## src/rtl/gpc_arith_pkg.sv

```systemverilog
// gpc_arith_pkg: shared constants and types for the sequential 32-bit subtractor.
package gpc_arith_pkg;

    localparam int unsigned SLICE_W  = 8;
    localparam int unsigned N_SLICES = 4;
    localparam int unsigned DATA_W   = SLICE_W * N_SLICES;
    localparam int unsigned CNT_W    = 2;

    typedef enum logic [1:0] {
        IDLE,
        RUN,
        DONE
    } sub32_state_t;

    // {borrow, diff}
    typedef logic [DATA_W:0] sub32_result_t;

endpackage

```

## src/rtl/sub8_slice.sv

```systemverilog
// sub8_slice: combinational 8-bit subtract with borrow-in/borrow-out.
// Also exports the borrow into the MSB so the caller can derive signed overflow.
module sub8_slice
    import gpc_arith_pkg::*;
(
    input  logic [SLICE_W-1:0] a,
    input  logic [SLICE_W-1:0] b,
    input  logic               bin,
    output logic [SLICE_W-1:0] diff,
    output logic               bout,
    output logic               bmsb
);

    logic [SLICE_W-1:0] lo_res;
    logic [1:0]         hi_res;

    // Low bits first; the top bit of lo_res is the borrow into the MSB.
    always_comb begin
        lo_res = {1'b0, a[SLICE_W-2:0]} - {1'b0, b[SLICE_W-2:0]}
               - {{(SLICE_W-1){1'b0}}, bin};
        hi_res = {1'b0, a[SLICE_W-1]} - {1'b0, b[SLICE_W-1]} - {1'b0, lo_res[SLICE_W-1]};
        diff   = {hi_res[0], lo_res[SLICE_W-2:0]};
        bout   = hi_res[1];
        bmsb   = lo_res[SLICE_W-1];
    end

endmodule

```

## src/rtl/sub32_seq.sv

```systemverilog
// sub32_seq: multi-cycle 32-bit subtractor, a - b - bin, one 8-bit slice per clock.
// Result is {borrow, diff}. Optional zero/neg/ovf flags are built when
// SUB32_SEQ_FLAGS_EN is defined.
module sub32_seq
    import gpc_arith_pkg::*;
(
    input  logic                clk,
    input  logic                rst_n,
    input  logic                in_valid,
    output logic                in_ready,
    input  logic [DATA_W-1:0]   a,
    input  logic [DATA_W-1:0]   b,
    input  logic                bin,
    output logic                out_valid,
    input  logic                out_ready,
`ifdef SUB32_SEQ_FLAGS_EN
    output logic                zero,
    output logic                neg,
    output logic                ovf,
`endif
    output sub32_result_t       out
);

    sub32_state_t       state_q, state_d;
    logic [DATA_W-1:0]  a_q, b_q, diff_q, diff_d;
    logic               brw_q;
    logic [CNT_W-1:0]   cnt_q;
    logic               last_slice;

    logic [SLICE_W-1:0] a_s, b_s, d_s;
    logic               bout_s, bmsb_s;

`ifdef SUB32_SEQ_FLAGS_EN
    logic               zero_q, neg_q, ovf_q;
`endif

    assign last_slice = (cnt_q == CNT_W'(N_SLICES - 1));
    assign in_ready   = (state_q == IDLE);
    assign out_valid  = (state_q == DONE);
    assign out        = {brw_q, diff_q};

`ifdef SUB32_SEQ_FLAGS_EN
    assign zero = zero_q;
    assign neg  = neg_q;
    assign ovf  = ovf_q;
`endif

    // Route the active slice of the latched operands into the shared slice adder
    // and merge its result back into the difference word.
    always_comb begin
        a_s    = a_q[7:0];
        b_s    = b_q[7:0];
        diff_d = diff_q;
        case (cnt_q)
            2'd0: begin
                a_s          = a_q[7:0];
                b_s          = b_q[7:0];
                diff_d[7:0]  = d_s;
            end
            2'd1: begin
                a_s          = a_q[15:8];
                b_s          = b_q[15:8];
                diff_d[15:8] = d_s;
            end
            2'd2: begin
                a_s           = a_q[23:16];
                b_s           = b_q[23:16];
                diff_d[23:16] = d_s;
            end
            default: begin
                a_s           = a_q[31:24];
                b_s           = b_q[31:24];
                diff_d[31:24] = d_s;
            end
        endcase
    end

    sub8_slice u_slice (
        .a    (a_s),
        .b    (b_s),
        .bin  (brw_q),
        .diff (d_s),
        .bout (bout_s),
        .bmsb (bmsb_s)
    );

    // State register.
    always_ff @(posedge clk) begin
        if (!rst_n) begin
            state_q <= IDLE;
        end else begin
            state_q <= state_d;
        end
    end

    // Next-state logic; out_ready only matters once the result is held.
    always_comb begin
        state_d = state_q;
        case (state_q)
            IDLE:    if (in_valid) state_d = RUN;
            RUN:     if (last_slice) state_d = DONE;
            DONE:    if (out_ready) state_d = IDLE;
            default: state_d = IDLE;
        endcase
    end

    // Datapath: latch operands on accept, then one slice per clock while running.
    always_ff @(posedge clk) begin
        if (!rst_n) begin
            a_q    <= '0;
            b_q    <= '0;
            diff_q <= '0;
            brw_q  <= 1'b0;
            cnt_q  <= '0;
        end else begin
            if (state_q == IDLE && in_valid) begin
                a_q   <= a;
                b_q   <= b;
                brw_q <= bin;
                cnt_q <= '0;
            end else if (state_q == RUN) begin
                diff_q <= diff_d;
                brw_q  <= bout_s;
                cnt_q  <= cnt_q + 1'b1;
            end
        end
    end

`ifdef SUB32_SEQ_FLAGS_EN
    // Flags are captured with the final slice so they freeze together with out.
    always_ff @(posedge clk) begin
        if (!rst_n) begin
            zero_q <= 1'b0;
            neg_q  <= 1'b0;
            ovf_q  <= 1'b0;
        end else if (state_q == RUN && last_slice) begin
            zero_q <= (diff_d == '0);
            neg_q  <= diff_d[DATA_W-1];
            ovf_q  <= bmsb_s ^ bout_s;
        end
    end
`endif

endmodule

```

## config.mk

```make
export PLATFORM = asap7
export DESIGN_NAME = sub32_seq
export DESIGN_NICKNAME = d
export VERILOG_FILES = /design/src/rtl/gpc_arith_pkg.sv /design/src/rtl/sub8_slice.sv /design/src/rtl/sub32_seq.sv
export SDC_FILE = /design/constraint.sdc
export NUM_CORES = 1
export LEC_CHECK = 0
export BUFFER_PORTS_ARGS = -buffer_cell BUFx2_ASAP7_75t_R
export CORE_MARGIN = 0.5
export CORE_UTILIZATION = 50
export CORNER = WC
export CTS_CLUSTER_DIAMETER = 30
export DETAILED_ROUTE_END_ITERATION = 10
export PLACE_DENSITY = 0.76
export SLEW_MARGIN = 10
export SYNTH_ARGS = -nofsm -noshare
export SYNTH_HDL_FRONTEND = slang
export SYNTH_SLANG_ARGS = --single-unit
```

## constraint.sdc

```tcl
# times in ps, capacitances in fF
create_clock -name clk -period 800 [get_ports clk]
set_clock_uncertainty 5 [all_clocks]
set_input_delay 40 -clock clk [delete_from_list [all_inputs] [get_ports clk]]
set_output_delay 40 -clock clk [all_outputs]
set_load 2 [all_outputs]
```

## asap7_excerpts/config.mk

```make
# Some lines of asap7/config.mk
# A value set with ?= is a default, which the design's own settings replace.
export DONT_USE_CELLS          = *x1p*_ASAP7* *xp*_ASAP7*
export DONT_USE_CELLS          += SDF* ICG*
export IO_PLACER_H             ?= M4
export IO_PLACER_V             ?= M5
export PLACE_DENSITY ?= 0.60
export MIN_ROUTING_LAYER       ?= M2
export MIN_CLK_ROUTING_LAYER   ?= M4
export MAX_ROUTING_LAYER       ?= M7
```

## asap7_excerpts/tech.lef

```lef
# Some lines of asap7/lef/asap7_tech_1x_201209.lef
LAYER M2
  TYPE ROUTING ;
  DIRECTION HORIZONTAL ;
  WIDTH 0.018 ;
  PITCH 0.045 0.036 ;
END M2
LAYER M3
  TYPE ROUTING ;
  DIRECTION VERTICAL ;
  PITCH 0.036 ;
  WIDTH 0.018 ;
END M3
LAYER M4
  TYPE ROUTING ;
  DIRECTION HORIZONTAL ;
  PITCH 0.048 ;
  WIDTH 0.024 ;
END M4
LAYER M5
  TYPE ROUTING ;
  DIRECTION VERTICAL ;
  PITCH 0.048 ;
  WIDTH 0.024 ;
END M5
LAYER M6
  TYPE ROUTING ;
  DIRECTION HORIZONTAL ;
  PITCH 0.064 ;
  WIDTH 0.032 ;
END M6
LAYER M7
  TYPE ROUTING ;
  DIRECTION VERTICAL ;
  PITCH 0.064 ;
  WIDTH 0.032 ;
  TYPE ROUTING ;
  DIRECTION VERTICAL ;
END M7
# Some lines of asap7/lef/asap7sc7p5t_28_R_1x_220121a.lef
SITE asap7sc7p5t
  CLASS CORE ;
  SIZE 0.054 BY 0.270 ;
END asap7sc7p5t
```

## asap7_excerpts/setRC.tcl

```tcl
# Some lines of asap7/setRC.tcl
# Resistance in kohm and capacitance in fF, per um of wire. Final timing uses extracted values instead.
set_layer_rc -layer M2 -resistance 4.62311E-02 -capacitance 1.84542E-01
set_layer_rc -layer M3 -resistance 3.63251E-02 -capacitance 1.53955E-01
set_layer_rc -layer M4 -resistance 2.03083E-02 -capacitance 1.89434E-01
set_layer_rc -layer M5 -resistance 1.93005E-02 -capacitance 1.71593E-01
set_layer_rc -layer M6 -resistance 1.18619E-02 -capacitance 1.76146E-01
set_layer_rc -layer M7 -resistance 1.25311E-02 -capacitance 1.47030E-01
set_wire_rc -signal -resistance 3.23151E-02 -capacitance 1.73323E-01
set_wire_rc -clock -resistance 5.13971E-02 -capacitance 1.44549E-01
```

## asap7_excerpts/cells.lib

```liberty
/* Parts of the Liberty data used for synthesis and timing (excerpt, values as in the source).
   Cells: for some kinds of gate, the type with the most instances after synthesis of the first run.
   Some cells of the worst setup path after layout of the first run are included. Some of that
   path's arcs have their delay table, with only the index points near the path's slews and loads.
   Of an arc's conditions, only those that set its delay on the path are kept. The other tables are
   samples, cut to their first index points. Units and nominal conditions, the same in each file,
   are given once. Everything else is left out. */
/* asap7/lib/NLDM/asap7sc7p5t_AO_RVT_SS_nldm_211120.lib.gz */
library (asap7sc7p5t_AO_RVT_SS_nldm_211120) {
  delay_model : table_lookup;
  capacitive_load_unit (1,ff);
  leakage_power_unit : "1pW";
  time_unit : "1ps";
  voltage_unit : "1V";
  nom_temperature : 100;
  nom_voltage : 0.63;
  operating_conditions (PVT_0P63V_100C) {
    process : 1;
    temperature : 100;
    voltage : 0.63;
  }
  lu_table_template (delay_template_7x7_x1) {
    variable_1 : input_net_transition;
    variable_2 : total_output_net_capacitance;
  }
  cell (AOI211x1_ASAP7_75t_R) {
    area : 0.17496;
    pin (Y) {
      direction : output;
      function : "(!A1 * !B * !C) + (!A2 * !B * !C)";
      max_capacitance : 46.08;
      timing () {
        related_pin : "B";
        timing_sense : negative_unate;
        timing_type : combinational;
        when : "(!A1 * A2 * !C)";
        cell_rise (delay_template_7x7_x1) {
          index_1 ("5, 10, 20, 40");
          index_2 ("1.44, 2.88");
          values ( \
            "26.2156, 39.914", \
            "27.4455, 41.1606", \
            "29.7859, 43.5676", \
            "34.2965, 48.1468" \
          );
        }
      }
    }
    pin (A1) {
      direction : input;
      capacitance : 0.760731;
    }
    pin (A2) {
      direction : input;
      capacitance : 0.842862;
    }
    pin (B) {
      direction : input;
      capacitance : 0.820116;
    }
    pin (C) {
      direction : input;
      capacitance : 0.904409;
    }
  }
}
/* asap7/lib/NLDM/asap7sc7p5t_INVBUF_RVT_SS_nldm_220122.lib.gz */
library (asap7sc7p5t_INVBUF_RVT_SS_nldm_211120) {
  lu_table_template (delay_template_7x7_x1) {
    variable_1 : input_net_transition;
    variable_2 : total_output_net_capacitance;
  }
  cell (BUFx2_ASAP7_75t_R) {
    area : 0.0729;
    leakage_power () {
      value : 1885.9;
    }
    pin (Y) {
      direction : output;
      function : "A";
      max_capacitance : 92.16;
      timing () {
        related_pin : "A";
        timing_sense : positive_unate;
        timing_type : combinational;
        cell_fall (delay_template_7x7_x1) {
          index_1 ("40, 80, 160");
          index_2 ("2.88, 5.76, 11.52");
          values ( \
            "44.6455, 52.5143, 66.8659", \
            "56.051, 64.2226, 78.8034", \
            "71.0918, 79.6918, 94.6481" \
          );
        }
      }
    }
    pin (A) {
      direction : input;
      capacitance : 0.5065;
    }
  }
  cell (INVx1_ASAP7_75t_R) {
    area : 0.04374;
    leakage_power () {
      value : 707.158;
    }
    pin (Y) {
      direction : output;
      function : "!A";
      max_capacitance : 46.08;
    }
    pin (A) {
      direction : input;
      capacitance : 0.578766;
    }
  }
  cell (INVx4_ASAP7_75t_R) {
    area : 0.08748;
    pin (Y) {
      direction : output;
      function : "!A";
      max_capacitance : 184.32;
      timing () {
        related_pin : "A";
        timing_sense : negative_unate;
        timing_type : combinational;
        cell_fall (delay_template_7x7_x1) {
          index_1 ("20, 40, 80");
          index_2 ("2.88, 5.76");
          values ( \
            "12.7485, 16.8706", \
            "17.1784, 22.9865", \
            "23.169, 31.2518" \
          );
        }
      }
    }
    pin (A) {
      direction : input;
      capacitance : 2.17094;
    }
  }
}
/* asap7/lib/NLDM/asap7sc7p5t_OA_RVT_SS_nldm_211120.lib.gz */
library (asap7sc7p5t_OA_RVT_SS_nldm_211120) {
  lu_table_template (delay_template_7x7_x1) {
    variable_1 : input_net_transition;
    variable_2 : total_output_net_capacitance;
  }
  cell (OA211x2_ASAP7_75t_R) {
    area : 0.11664;
    leakage_power () {
      value : 2244.72;
    }
    pin (Y) {
      direction : output;
      function : "(A1 * B * C) + (A2 * B * C)";
      max_capacitance : 92.16;
      timing () {
        related_pin : "B";
        timing_sense : positive_unate;
        timing_type : combinational;
        when : "(A1 * A2 * C)";
        cell_fall (delay_template_7x7_x1) {
          index_1 ("10, 20");
          index_2 ("1.44, 2.88");
          values ( \
            "54.3689, 60.5942", \
            "57.5715, 63.7942" \
          );
        }
      }
    }
    pin (A1) {
      direction : input;
      capacitance : 0.452518;
    }
    pin (A2) {
      direction : input;
      capacitance : 0.481403;
    }
    pin (B) {
      direction : input;
      capacitance : 0.364942;
    }
    pin (C) {
      direction : input;
      capacitance : 0.375156;
    }
  }
}
/* asap7/lib/NLDM/asap7sc7p5t_SEQ_RVT_SS_nldm_220123.lib */
library (asap7sc7p5t_SEQ_RVT_SS_nldm_220123) {
  power_lut_template (passive_power_template_7x1) {
    variable_1 : input_transition_time;
  }
  cell (DFFHQNx1_ASAP7_75t_R) {
    area : 0.2916;
    leakage_power () {
      value : 3148.24;
    }
    pin (QN) {
      direction : output;
      function : "IQN";
      max_capacitance : 46.08;
    }
    pin (CLK) {
      direction : input;
      capacitance : 0.446638;
      internal_power () {
        when : "(!D * !QN)";
        fall_power (passive_power_template_7x1) {
          index_1 ("5, 10, 20");
          values ( \
            "0.451302, 0.449199, 0.445102" \
          );
        }
      }
    }
    pin (D) {
      direction : input;
      capacitance : 0.524726;
    }
    ff (IQN,IQNN) {
      clocked_on : "CLK";
      next_state : "!D";
    }
  }
}
/* asap7/lib/NLDM/asap7sc7p5t_SIMPLE_RVT_SS_nldm_211120.lib.gz */
library (asap7sc7p5t_SIMPLE_RVT_SS_nldm_211120) {
  lu_table_template (delay_template_7x7_x1) {
    variable_1 : input_net_transition;
    variable_2 : total_output_net_capacitance;
  }
  cell (AND2x2_ASAP7_75t_R) {
    area : 0.08748;
    pin (Y) {
      direction : output;
      function : "(A * B)";
      max_capacitance : 92.16;
      timing () {
        related_pin : "B";
        timing_sense : positive_unate;
        timing_type : combinational;
        cell_fall (delay_template_7x7_x1) {
          index_1 ("10, 20");
          index_2 ("1.44, 2.88");
          values ( \
            "30.1334, 34.8366", \
            "33.7086, 38.4094" \
          );
        }
      }
    }
    pin (A) {
      direction : input;
      capacitance : 0.447496;
    }
    pin (B) {
      direction : input;
      capacitance : 0.490388;
    }
  }
  cell (FAx1_ASAP7_75t_R) {
    area : 0.20412;
    pin (CON) {
      direction : output;
      function : "(!A * !B) + (!A * !CI) + (!B * !CI)";
      max_capacitance : 46.08;
      timing () {
        related_pin : "A";
        timing_sense : negative_unate;
        timing_type : combinational;
        when : "(B * !CI)";
        cell_rise (delay_template_7x7_x1) {
          index_1 ("5, 10, 20, 40");
          index_2 ("0.72, 1.44");
          values ( \
            "29.0241, 38.3092", \
            "30.7195, 40.033", \
            "33.7142, 43.0608", \
            "39.079, 48.4331" \
          );
        }
      }
    }
    pin (SN) {
      direction : output;
      function : "(A * B * !CI) + (A * !B * CI) + (!A * B * CI) + (!A * !B * !CI)";
      max_capacitance : 46.08;
    }
    pin (A) {
      direction : input;
      capacitance : 1.68142;
    }
    pin (B) {
      direction : input;
      capacitance : 1.83977;
    }
    pin (CI) {
      direction : input;
      capacitance : 1.3961;
    }
  }
  cell (NAND2x1_ASAP7_75t_R) {
    area : 0.08748;
    leakage_power () {
      value : 1019.9;
    }
    pin (Y) {
      direction : output;
      function : "(!A) + (!B)";
      max_capacitance : 46.08;
      timing () {
        related_pin : "A";
        timing_sense : negative_unate;
        timing_type : combinational;
        cell_fall (delay_template_7x7_x1) {
          index_1 ("40, 80");
          index_2 ("0.72, 1.44, 2.88");
          values ( \
            "18.3263, 22.4295, 29.7093", \
            "23.3257, 28.7459, 37.6811" \
          );
        }
      }
    }
    pin (A) {
      direction : input;
      capacitance : 0.924899;
    }
    pin (B) {
      direction : input;
      capacitance : 0.924444;
    }
  }
}
```

Use of the excerpt's cells after synthesis of the first run:

Cells by type
* BUFx2: count 125, total area 9.112 um^2
* OA211x2: count 114, total area 13.297 um^2
* DFFHQNx1: count 101, total area 29.452 um^2
* NAND2x1: count 98, total area 8.573 um^2
* INVx1: count 58, total area 2.537 um^2
* AND2x2: count 19, total area 1.662 um^2
* AOI211x1: count 8, total area 1.400 um^2
* FAx1: count 5, total area 1.021 um^2
* INVx4: count 2, total area 0.175 um^2
* other types (24): count 109, total area 13.866 um^2
* total: count 639, total area 81.094 um^2

Slew, load and delay along the final worst setup path of the first run:

Loads are pin plus wire capacitance. Wire resistance can move a delay away from a plain table lookup.

* path type: register to register
* clock arrival at the launching flip-flop: 95.2 ps

Arc by arc
* DFFHQNx2: arc CLK->QN, transitions rise->fall, wire delay to the input 0.0 ps, input transition 43.2 ps, load capacitance 13.87 fF, arc delay 152.4 ps
* BUFx2: arc A->Y, transitions fall->fall, wire delay to the input 0.7 ps, input transition 106.5 ps, load capacitance 8.57 fF, arc delay 76.0 ps
* AND2x4: arc B->Y, transitions fall->fall, wire delay to the input 1.0 ps, input transition 54.4 ps, load capacitance 1.13 fF, arc delay 40.5 ps
* AOI211x1: arc B->Y, transitions fall->rise, wire delay to the input 0.2 ps, input transition 11.9 ps, load capacitance 2.34 fF, arc delay 36.4 ps
* OA211x2: arc A1->Y, transitions rise->rise, wire delay to the input 0.2 ps, input transition 79.8 ps, load capacitance 4.96 fF, arc delay 73.7 ps
* INVx4: arc A->Y, transitions rise->fall, wire delay to the input 0.3 ps, input transition 48.7 ps, load capacitance 4.66 fF, arc delay 22.1 ps
* OA211x2: arc C->Y, transitions fall->fall, wire delay to the input 0.4 ps, input transition 25.0 ps, load capacitance 1.15 fF, arc delay 60.8 ps
* OA211x2: arc A1->Y, transitions fall->fall, wire delay to the input 0.1 ps, input transition 23.0 ps, load capacitance 1.11 fF, arc delay 51.5 ps
* AO31x2: arc A3->Y, transitions fall->fall, wire delay to the input 0.1 ps, input transition 22.3 ps, load capacitance 1.73 fF, arc delay 35.3 ps
* FAx1: arc A->CON, transitions fall->rise, wire delay to the input 0.1 ps, input transition 15.8 ps, load capacitance 1.32 fF, arc delay 40.2 ps
* NAND2x1: arc A->Y, transitions rise->fall, wire delay to the input 0.1 ps, input transition 69.6 ps, load capacitance 0.42 fF, arc delay 19.9 ps
* OA211x2: arc B->Y, transitions fall->fall, wire delay to the input 0.0 ps, input transition 16.6 ps, load capacitance 0.61 fF, arc delay 52.9 ps
* AO21x1: arc B->Y, transitions fall->fall, wire delay to the input 0.0 ps, input transition 23.7 ps, load capacitance 0.51 fF, arc delay 34.4 ps
* AND2x2: arc B->Y, transitions fall->fall, wire delay to the input 0.0 ps, input transition 16.7 ps, load capacitance 0.58 fF, arc delay 29.7 ps

* arrival time: 824.5 ps
* data required time: 887.9 ps
* slack: 63.4 ps

==> impl_metrics.yaml, run 1 <==
min_path:
  hp-class: "in2reg"
  min_to: "a_q[6]$_SDFFE_PN0P_"
  hp-start: "a[6]"
  holdPathStages: 3
grt:
  grt_max_degree: 62
  overflow: 0
  grt_pass1_wl_mm: 2.34
  grt_pass1_vias: 5054
  track_usage: 0.0951
cts:
  clk_pin_slew_ps: 45
  cts_tree: "done"
  cts_num_sinks: 101
  clk_latency_ps: 98
  cts.repair.resized: 0
  clockRootBuffer: "BUFx4"
  cts_made_buffers: 9
  htreeDepth: 3
  clk_path_buf_depth: 2
  cts_setup_buffers: 0
sta:
  finalSetupViolCount: 0
  fin_crit_ps: 737
  finalHoldViolCount: 0
  hold_ws_ps: 6.91
  max_freq_mhz: 1360
  fin_crit_sh: 0.921
  tns_ps: 0
  slew_viol_final: 0
  rsz0062_at_grt: "no"
  worst_pin_slew_ps: 239
  worst_slew_margin_rel: 0.254
logic_synthesis:
  syn_inst: 639
  synth_area_um2: 81.1
  synth_warnings: 1
  syn_nets: 713
  ys_types: 33
  avgSynthCellArea_um2: 0.127
  ys_seq_area_frac: 0.363
  synth-seq-cells: 101
drt:
  num_vias: 5297
  post_drt_wl_per_cell_um: 1.80
  drc: 0
  drt-pass1-iter-count: 4
  initialDrtViolationCount: 173
  final_antenna_net_count: 0
  viasPerCell: 6.64
  drt-total-wl_mm: 1.44
worst_setup_path:
  path_cells: "BUFx2, AND2x4, AOI211x1, OA211x2, INVx4, OA211x2, OA211x2, AO31x2, FAx1, NAND2x1, OA211x2, AO21x1, AND2x2"
  slowest_stage: "DFFHQNx2"
  arrival_ps: 825
  reg2reg_depth: 13
  rrSetupSlack_ps: 63
  crit_type: "reg2reg"
  worst_ep_required_time_ps: 888
  cp_slowest_stage_delay_ps: 152
  critPathMaxFanout: 18
  cp-start-kind: "flop"
  endpoint_kind: "flop"
  timing.rr.end: "brw_q$_SDFFE_PN0P_"
  r2r-start: "cnt_q[0]$_SDFFE_PP0P_"
  cpMostUsedCell: "OA211x2"
floorplanning:
  core_um2: 161
  fp.dieArea_um2: 189
  io_pins: 104
  die_y_um: 13.7
  start_util: 0.504
  die_w_um: 13.7
  row_count: 47
place:
  gp_congestion: 0.591
  dp_cells: 709
  hpwlAfterDp_mm: 1.05
  port_buffers: 103
finish:
  drive_above_1_share: 0.560
  instances_no_fill: 798
  final_common_cell: "BUFx2"
  fillers: 809
  diodes: 0
  areaGrowthSynthToFinish_pct: 9.06
  final_nets: 773
  final_cell_mix: "BUFx2 (190), OA211x2 (114), DFFHQNx1 (100)"
pwr:
  power_mw: 0.291
  ir_drop_mv: 1.26
  power_per_cell_area_nw_per_um2: 3290
  p_leak_nw: 1050
run_status:
  status: "completed"
flow_run:
  drv_cap: 0
[report_power, final]
group / total [mW] / leakage (nW) / switching, mW / internal [mW]
Sequential: 0.135 / 277 / 0.00663 / 0.128
Clock: 0.0702 / 33.8 / 0.0389 / 0.0313
Combinational: 0.0858 / 739 / 0.0402 / 0.0449
[worst max-delay path, delay by kind of cell, from the launching register on]
kind	cells	cell delay, ps
AO/OA/AOI/OAI	7	345
adder cells (fa/ha/maj)	1	40
buffers and inverters	2	98
flip-flops	1	152
AND/OR/NAND/NOR	3	90
[cells by family after synthesis]
| logic type | share of synthesized area |
|---|---|
| DFF | 0.363 |
| and+or+nand+nor | 0.175 |
| buffers and inverters | 0.174 |
| adders and majority gates | 0.0126 |
| xor gates and xnor gates | 0.0124 |
| AOI/OAI and AO/OA | 0.263 |
[metrics by stage]
| step | util | area (um^2) | setup slack [ps] |
|---|---|---|---|
| final | 0.549 | 88.4 | 63.4 |
| after global placement | 0.504 | 81.2 | 76.6 |
| after detailed placement | 0.504 | 81.2 | 68.7 |
| after global routing | 0.549 | 88.4 | 30.2 |
| after floorplan | - | 81.1 | 16.8 |
| after CTS | 0.546 | 88.0 | 61.2 |
[registers in the layout, summed over array words and instances, names as in the netlist]
signal   cells
cnt_q        2
brw_q        1
a_q         32
b_q         32
diff_q      32
state_q      2
[Yosys cell counts (all sizes together)]
library cell | number | area, um^2
AND2 | 21 | 1.95
AND3 | 2 | 0.175
AND4 | 2 | 0.204
AO21 | 13 | 1.14
AO211 | 13 | 3.03
AO221 | 2 | 0.292
AO31 | 2 | 0.467
AO32 | 1 | 0.117
AOI21 | 3 | 0.350
AOI211 | 8 | 1.40
BUF | 142 | 11.3
DFFHQN | 101 | 29.5
FA | 5 | 1.02
INV | 61 | 2.77
NAND2 | 98 | 8.57
NAND3 | 1 | 0.160
NOR2 | 6 | 0.525
NOR3 | 1 | 0.292
OA21 | 9 | 0.919
OA211 | 114 | 13.3
OA221 | 1 | 0.233
OAI21 | 1 | 0.117
OR2 | 19 | 1.66
OR3 | 7 | 0.612
XNOR2 | 6 | 1.01
[worst max-delay path by stage]
stage / start / slack [ps] / end / depth (start not counted)
2_1_floorplan: cnt_q[1]$_SDFFE_PP0P_ / 17 / diff_q[30]$_SDFFE_PN0P_ / 16
3_3_place_gp: cnt_q[0]$_SDFFE_PP0P_ / 77 / diff_q[6]$_SDFFE_PN0P_ / 12
3_5_place_dp: cnt_q[0]$_SDFFE_PP0P_ / 69 / diff_q[6]$_SDFFE_PN0P_ / 12
4_1_cts: cnt_q[0]$_SDFFE_PP0P_ / 61 / diff_q[6]$_SDFFE_PN0P_ / 12
5_1_grt: cnt_q[0]$_SDFFE_PP0P_ / 30 / diff_q[6]$_SDFFE_PN0P_ / 12
6_report: cnt_q[0]$_SDFFE_PP0P_ / 63 / brw_q$_SDFFE_PN0P_ / 13
[final cells by class]
class,count,area [um^2],area share
clock buffer,13,1.62,0.0183
clock inverter,3,0.306,0.00346
inverter,61,2.77,0.0313
multi-input combinational,335,37.5,0.424
sequential,101,29.5,0.333
tap,94,2.74,0.0310
timing repair buffer,191,14.0,0.158
[timing repair]
item	in CTS	in global routing
hold endpoints to repair	66	6
hold buffers	67	6
endpoints found under the setup margin	0	0
[routing by layer]
metal | vias up | routed length [um] | track usage
M7 | - | 0 | 0
M6 | 0 | 0 | 0
M5 | 0 | 43 | 0.0282
M4 | 66 | 101 | 0.0242
M3 | 267 | 720 | 0.189
M2 | 2813 | 575 | 0.221
M1 | 2151 | - | -
Note: power is estimated with default switching activity, not from simulation.
==> inputs of run 2 (changes only) <==
--- a/config.mk
+++ b/config.mk
@@ -11,7 +11,7 @@
 export CORNER = WC
 export CTS_CLUSTER_DIAMETER = 30
 export DETAILED_ROUTE_END_ITERATION = 10
-export PLACE_DENSITY = 0.76
+export PLACE_DENSITY = 0.84
 export SLEW_MARGIN = 10
 export SYNTH_ARGS = -nofsm -noshare
 export SYNTH_HDL_FRONTEND = slang
==> constraint.sdc (replaced) <==
# times in ps, capacitances in fF
create_clock -name clk -period 823 [get_ports clk]
set_clock_uncertainty 5 [all_clocks]
set_input_delay 41.15 -clock clk [delete_from_list [all_inputs] [get_ports clk]]
set_output_delay 41.15 -clock clk [all_outputs]
set_load 2 [all_outputs]
==> impl_metrics.yaml, run 2 (synthesis results as in run 1) <==
run_status:
  status: "completed"
worst_setup_path:
  cpMostUsedCell: "FAx1"
  critPathMaxFanout: 21
  path_cells: "BUFx3, NOR2x1, AO21x1, AO21x1, FAx1, FAx1, NOR3x2, OR3x1, NAND3x1, FAx1, INVx1, OA211x2"
  cp_slowest_stage_delay_ps: 147
  worst_ep_required_time_ps: 896
  arrival_ps: 836
  critPathTopFamily: "adder cells"
  cp-start-kind: "flop"
  slowest_stage: "DFFHQNx2"
  crit_type: "reg2reg"
  endpoint_kind: "flop"
  reg2reg_depth: 12
  rrSetupSlack_ps: 60
  r2r-start: "cnt_q[0]$_SDFFE_PP0P_"
  cp.buffers_inverters: 2
  timing.rr.end: "diff_q[13]$_SDFFE_PN0P_"
pwr:
  p_int_mw: 0.196
  p_leak_nw: 1060
  switching_share: 0.299
  clkPwrFrac: 0.239
  power_switching_mw: 0.0839
  power_mw: 0.281
  power_per_cell_area_nw_per_um2: 3160
  comb_power_share: 0.295
  ir_drop_mv: 1.23
  p_seq_frac: 0.466
grt:
  grt_pass1_vias: 5042
  grt_pass1_wl_mm: 2.36
  grt_max_degree: 72
  overflow: 0
  track_usage: 0.0969
finish:
  final_common_cell: "BUFx2"
  final_area_um2: 88.9
  diodes: 0
  drive_above_1_share: 0.563
  final_nets: 778
  multiInputGateArea_um2: 37.5
  final_cell_mix: "BUFx2 (192), OA211x2 (114), DFFHQNx1 (100)"
  areaGrowthSynthToFinish_pct: 9.58
  fillers: 741
  reg_top3: "a_q: 32 flops, b_q: 32 flops, diff_q: 32 flops"
  regArea_um2: 29.5
cts:
  clockRootBuffer: "BUFx4"
  clk_path_buf_depth: 2
  clk_pin_slew_ps: 43
  cts_setup_buffers: 0
  cts_made_buffers: 9
  cts_tree: "done"
  cts.repair.resized: 0
  cts_num_sinks: 101
  clk_latency_ps: 99
  htreeDepth: 3
sta:
  worst_pin_slew_ps: 241
  rsz0062_at_grt: "no"
  fin_crit_ps: 763
  hold_ws_ps: 8.12
  slew_viol_final: 0
  finalSetupViolCount: 0
  worst_slew_margin_rel: 0.247
  tns_ps: 0
  max_freq_mhz: 1310
  fin_crit_sh: 0.927
  finalHoldViolCount: 0
floorplanning:
  row_count: 47
  core_um2: 161
  io_pins: 104
  die_y_um: 13.7
  die_w_um: 13.7
  fp.dieArea_um2: 189
  start_util: 0.504
min_path:
  holdPathStages: 3
  hp-start: "b[18]"
  min_to: "b_q[18]$_SDFFE_PN0P_"
  hp-class: "in2reg"
drt:
  post_drt_wl_per_cell_um: 1.85
  drc: 0
  initialDrtViolationCount: 150
  num_vias: 5326
  drt-total-wl_mm: 1.49
  viasPerCell: 6.63
  drt-pass1-iter-count: 4
  final_antenna_net_count: 0
place:
  hpwlAfterDp_mm: 1.07
  gp_congestion: 0.576
  post_dp_cell_area_um2: 80.9
  port_buffers: 103
flow_run:
  drv_cap: 0
==> run 2: repair_timing <==
item / CTS / global route
hold buffers: 67 / 17
endpoints found under the hold margin: 66 / 17
setup endpoints to repair: 0 / 0
==> run 2: worst reg2reg max path, stage by stage, from the launching register on <==
cell      delay (ps)
DFFHQNx2         147
BUFx3             75
NOR2x1            24
AO21x1            27
AO21x1            35
FAx1              38
FAx1              79
NOR3x2            47
OR3x1             65
NAND3x1           34
FAx1              79
INVx1             41
OA211x2           49
==> run 2: metal layers <==
| metal | wire length (um) | part of all wire | GRT usage |
|---|---|---|---|
| M2 | 555 | 0.37 | 0.213 |
| M3 | 766 | 0.51 | 0.199 |
| M4 | 121 | 0.081 | 0.0288 |
| M5 | 44 | 0.030 | 0.0295 |
| M6 | 0 | 0 | 0 |
| M7 | 0 | 0 | 0 |
==> run 2: metrics by stage <==
step,setup WS [ps],instances,util
2_1_floorplan,39.8,639,-
3_3_place_gp,79.8,703,0.502
3_5_place_dp,66.3,703,0.502
4_1_cts,61.4,786,0.544
5_1_grt,22.8,803,0.552
6_report,59.8,803,0.552
==> run 2: worst max path at each step <==
stage	end	cells after the start	startpoint	slack, ps
floorplan	diff_q[30]$_SDFFE_PN0P_	16	cnt_q[1]$_SDFFE_PP0P_	40
global placement	diff_q[22]$_SDFFE_PN0P_	13	cnt_q[0]$_SDFFE_PP0P_	80
detailed placement	diff_q[14]$_SDFFE_PN0P_	13	cnt_q[0]$_SDFFE_PP0P_	66
CTS	diff_q[14]$_SDFFE_PN0P_	13	cnt_q[0]$_SDFFE_PP0P_	61
global route	diff_q[13]$_SDFFE_PN0P_	12	cnt_q[0]$_SDFFE_PP0P_	23
finish	diff_q[13]$_SDFFE_PN0P_	12	cnt_q[0]$_SDFFE_PP0P_	60
==> run 2: area by class of cell <==
type	instances	area share
inverters	61	0.0312
well taps	94	0.0308
flip-flops and latches	101	0.332
clock buffers	12	0.0169
repair buffers	196	0.163
multi-input cells	335	0.422
clock inverters	4	0.00394
==> run 2: power by group through the flow <==
stage	clock network [mW]	registers [mW]	logic, mW
5_1_grt	0.0710	0.131	0.0866
4_1_cts	0.0675	0.131	0.0815
3_3_place_gp	0	0.136	0.0757
2_1_floorplan	0	0.134	0.0740
6_report	0.0671	0.131	0.0829
3_5_place_dp	0	0.136	0.0771
==> inputs of run 3 (changes only) <==
==> constraint.sdc (replaced) <==
# times in ps, capacitances in fF
create_clock -name clk -period 823 [get_ports clk]
set_clock_uncertainty 5 [all_clocks]
set_input_delay 82.3 -clock clk [delete_from_list [all_inputs] [get_ports clk]]
set_output_delay 82.3 -clock clk [all_outputs]
set_load 2 [all_outputs]
==> impl_metrics.yaml, run 3 (synthesis results as in run 1) <==
run_status:
  status: "completed"
cts:
  cts_made_buffers: 9
  ctsHoldBuffers: 0
  clk_latency_ps: 99
  cts_tree: "done"
  clockRootBuffer: "BUFx4"
  htreeDepth: 3
  cts_setup_buffers: 0
  clk_pin_slew_ps: 43
  clk_path_buf_depth: 2
  cts_num_sinks: 101
  cts.repair.resized: 0
grt:
  grt_max_degree: 72
  grt_pass1_wl_mm: 2.26
  grt_pass1_vias: 4751
  track_usage: 0.0930
  overflow: 0
worst_setup_path:
  cp.buffers_inverters: 2
  critPathTopFamily: "adder cells"
  slowest_stage: "DFFHQNx2"
  crit_type: "reg2reg"
  path_cells: "BUFx3, NOR2x1, AO21x1, AO21x1, FAx1, FAx1, NOR3x2, OR3x1, NAND3x1, FAx1, INVx1, OA211x2"
  cp-start-kind: "flop"
  cpMostUsedCell: "FAx1"
  worst_ep_required_time_ps: 896
  rrSetupSlack_ps: 61
  r2r-start: "cnt_q[0]$_SDFFE_PP0P_"
  reg2reg_depth: 12
  critPathMaxFanout: 21
  timing.rr.end: "diff_q[13]$_SDFFE_PN0P_"
  cp_slowest_stage_delay_ps: 147
  arrival_ps: 835
  endpoint_kind: "flop"
min_path:
  hp-class: "in2reg"
  min_to: "state_q[1]$_SDFFE_PN0P_"
  hp-start: "out_ready"
  holdPathStages: 3
floorplanning:
  row_count: 47
  die_w_um: 13.7
  core_um2: 161
  io_pins: 104
  die_y_um: 13.7
  start_util: 0.504
  fp.dieArea_um2: 189
pwr:
  ir_drop_mv: 1.23
  power_per_cell_area_nw_per_um2: 3330
  power_mw: 0.276
  p_leak_nw: 976
drt:
  viasPerCell: 6.94
  drt-total-wl_mm: 1.42
  drt-pass1-iter-count: 4
  wl_m3_um: 710
  wl_m4_um: 112
  post_drt_wl_per_cell_um: 1.98
  final_antenna_net_count: 0
  drc: 0
  num_vias: 4992
  initialDrtViolationCount: 123
  wl_m2_um: 550
finish:
  diodes: 0
  final_cell_mix: "OA211x2 (114), BUFx2 (108), DFFHQNx1 (100)"
  final_common_cell: "OA211x2"
  fillers: 776
  drive_above_1_share: 0.504
  reg_top3: "a_q: 32 flops, b_q: 32 flops, diff_q: 32 flops"
  final_nets: 694
  areaGrowthSynthToFinish_pct: 2.03
sta:
  slew_viol_final: 0
  max_freq_mhz: 1310
  tns_ps: 0
  worst_pin_slew_ps: 242
  fin_crit_sh: 0.926
  fin_crit_ps: 762
  finalSetupViolCount: 0
  finalHoldViolCount: 0
  rsz0062_at_grt: "no"
  worst_slew_margin_rel: 0.245
place:
  port_buffers: 103
  gp_congestion: 0.576
  hpwlAfterDp_mm: 1.07
flow_run:
  drv_cap: 0
-- run 3: worst max path at each step --
stage	from	end	slack, ps	cells past startpoint
2_1_floorplan	cnt_q[1]$_SDFFE_PP0P_	diff_q[30]$_SDFFE_PN0P_	40	16
3_3_place_gp	cnt_q[0]$_SDFFE_PP0P_	diff_q[22]$_SDFFE_PN0P_	80	13
3_5_place_dp	cnt_q[0]$_SDFFE_PP0P_	diff_q[14]$_SDFFE_PN0P_	66	13
4_1_cts	cnt_q[0]$_SDFFE_PP0P_	diff_q[14]$_SDFFE_PN0P_	61	13
5_1_grt	cnt_q[0]$_SDFFE_PP0P_	diff_q[13]$_SDFFE_PN0P_	23	12
6_report	cnt_q[0]$_SDFFE_PP0P_	diff_q[13]$_SDFFE_PN0P_	61	12
-- run 3: worst reg2reg max path: stages (launching register included) --
cell	delay (ps)
DFFHQNx2	147
BUFx3	75
NOR2x1	24
AO21x1	27
AO21x1	35
FAx1	38
FAx1	78
NOR3x2	46
OR3x1	66
NAND3x1	34
FAx1	79
INVx1	41
OA211x2	49
-- run 3: stage by stage --
stage | hold WS [ps] | instance area [um^2] | cells | setup WS (ps) | util
3_5_place_dp | 118 | 80.9 | 703 | 66.3 | 0.502
6_report | 10.5 | 82.7 | 719 | 60.8 | 0.514
3_3_place_gp | 118 | 80.9 | 703 | 79.8 | 0.502
2_1_floorplan | 94.6 | 81.1 | 639 | 39.8 | -
5_1_grt | 2.63 | 82.7 | 719 | 22.5 | 0.514
4_1_cts | 7.07 | 82.7 | 719 | 61.4 | 0.514
-- run 3: where the power goes --
group | switching (mW) | internal (mW)
clock | 0.0383 | 0.0289
combinational | 0.0379 | 0.0390
sequential | 0.00653 | 0.124
-- run 3: layout make-up --
type                       count  area, um^2  area share
multi-input combinational    335        37.5       0.454
sequential                   101        29.5       0.356
clock inverter                 4       0.350     0.00423
inverter                      61        2.77      0.0335
tap                           94        2.74      0.0331
timing repair buffer         112        8.37       0.101
clock buffer                  12        1.50      0.0181
-- run 3: per-layer routing --
| layer | vias up | GRT usage | part of all wire |
|---|---|---|---|
| M5 | 0 | 0.0311 | 0.033 |
| M7 | - | 0 | 0 |
| M2 | 2674 | 0.209 | 0.39 |
| M3 | 264 | 0.185 | 0.50 |
| M4 | 61 | 0.0279 | 0.079 |
| M1 | 1993 | - | - |
| M6 | 0 | 0 | 0 |
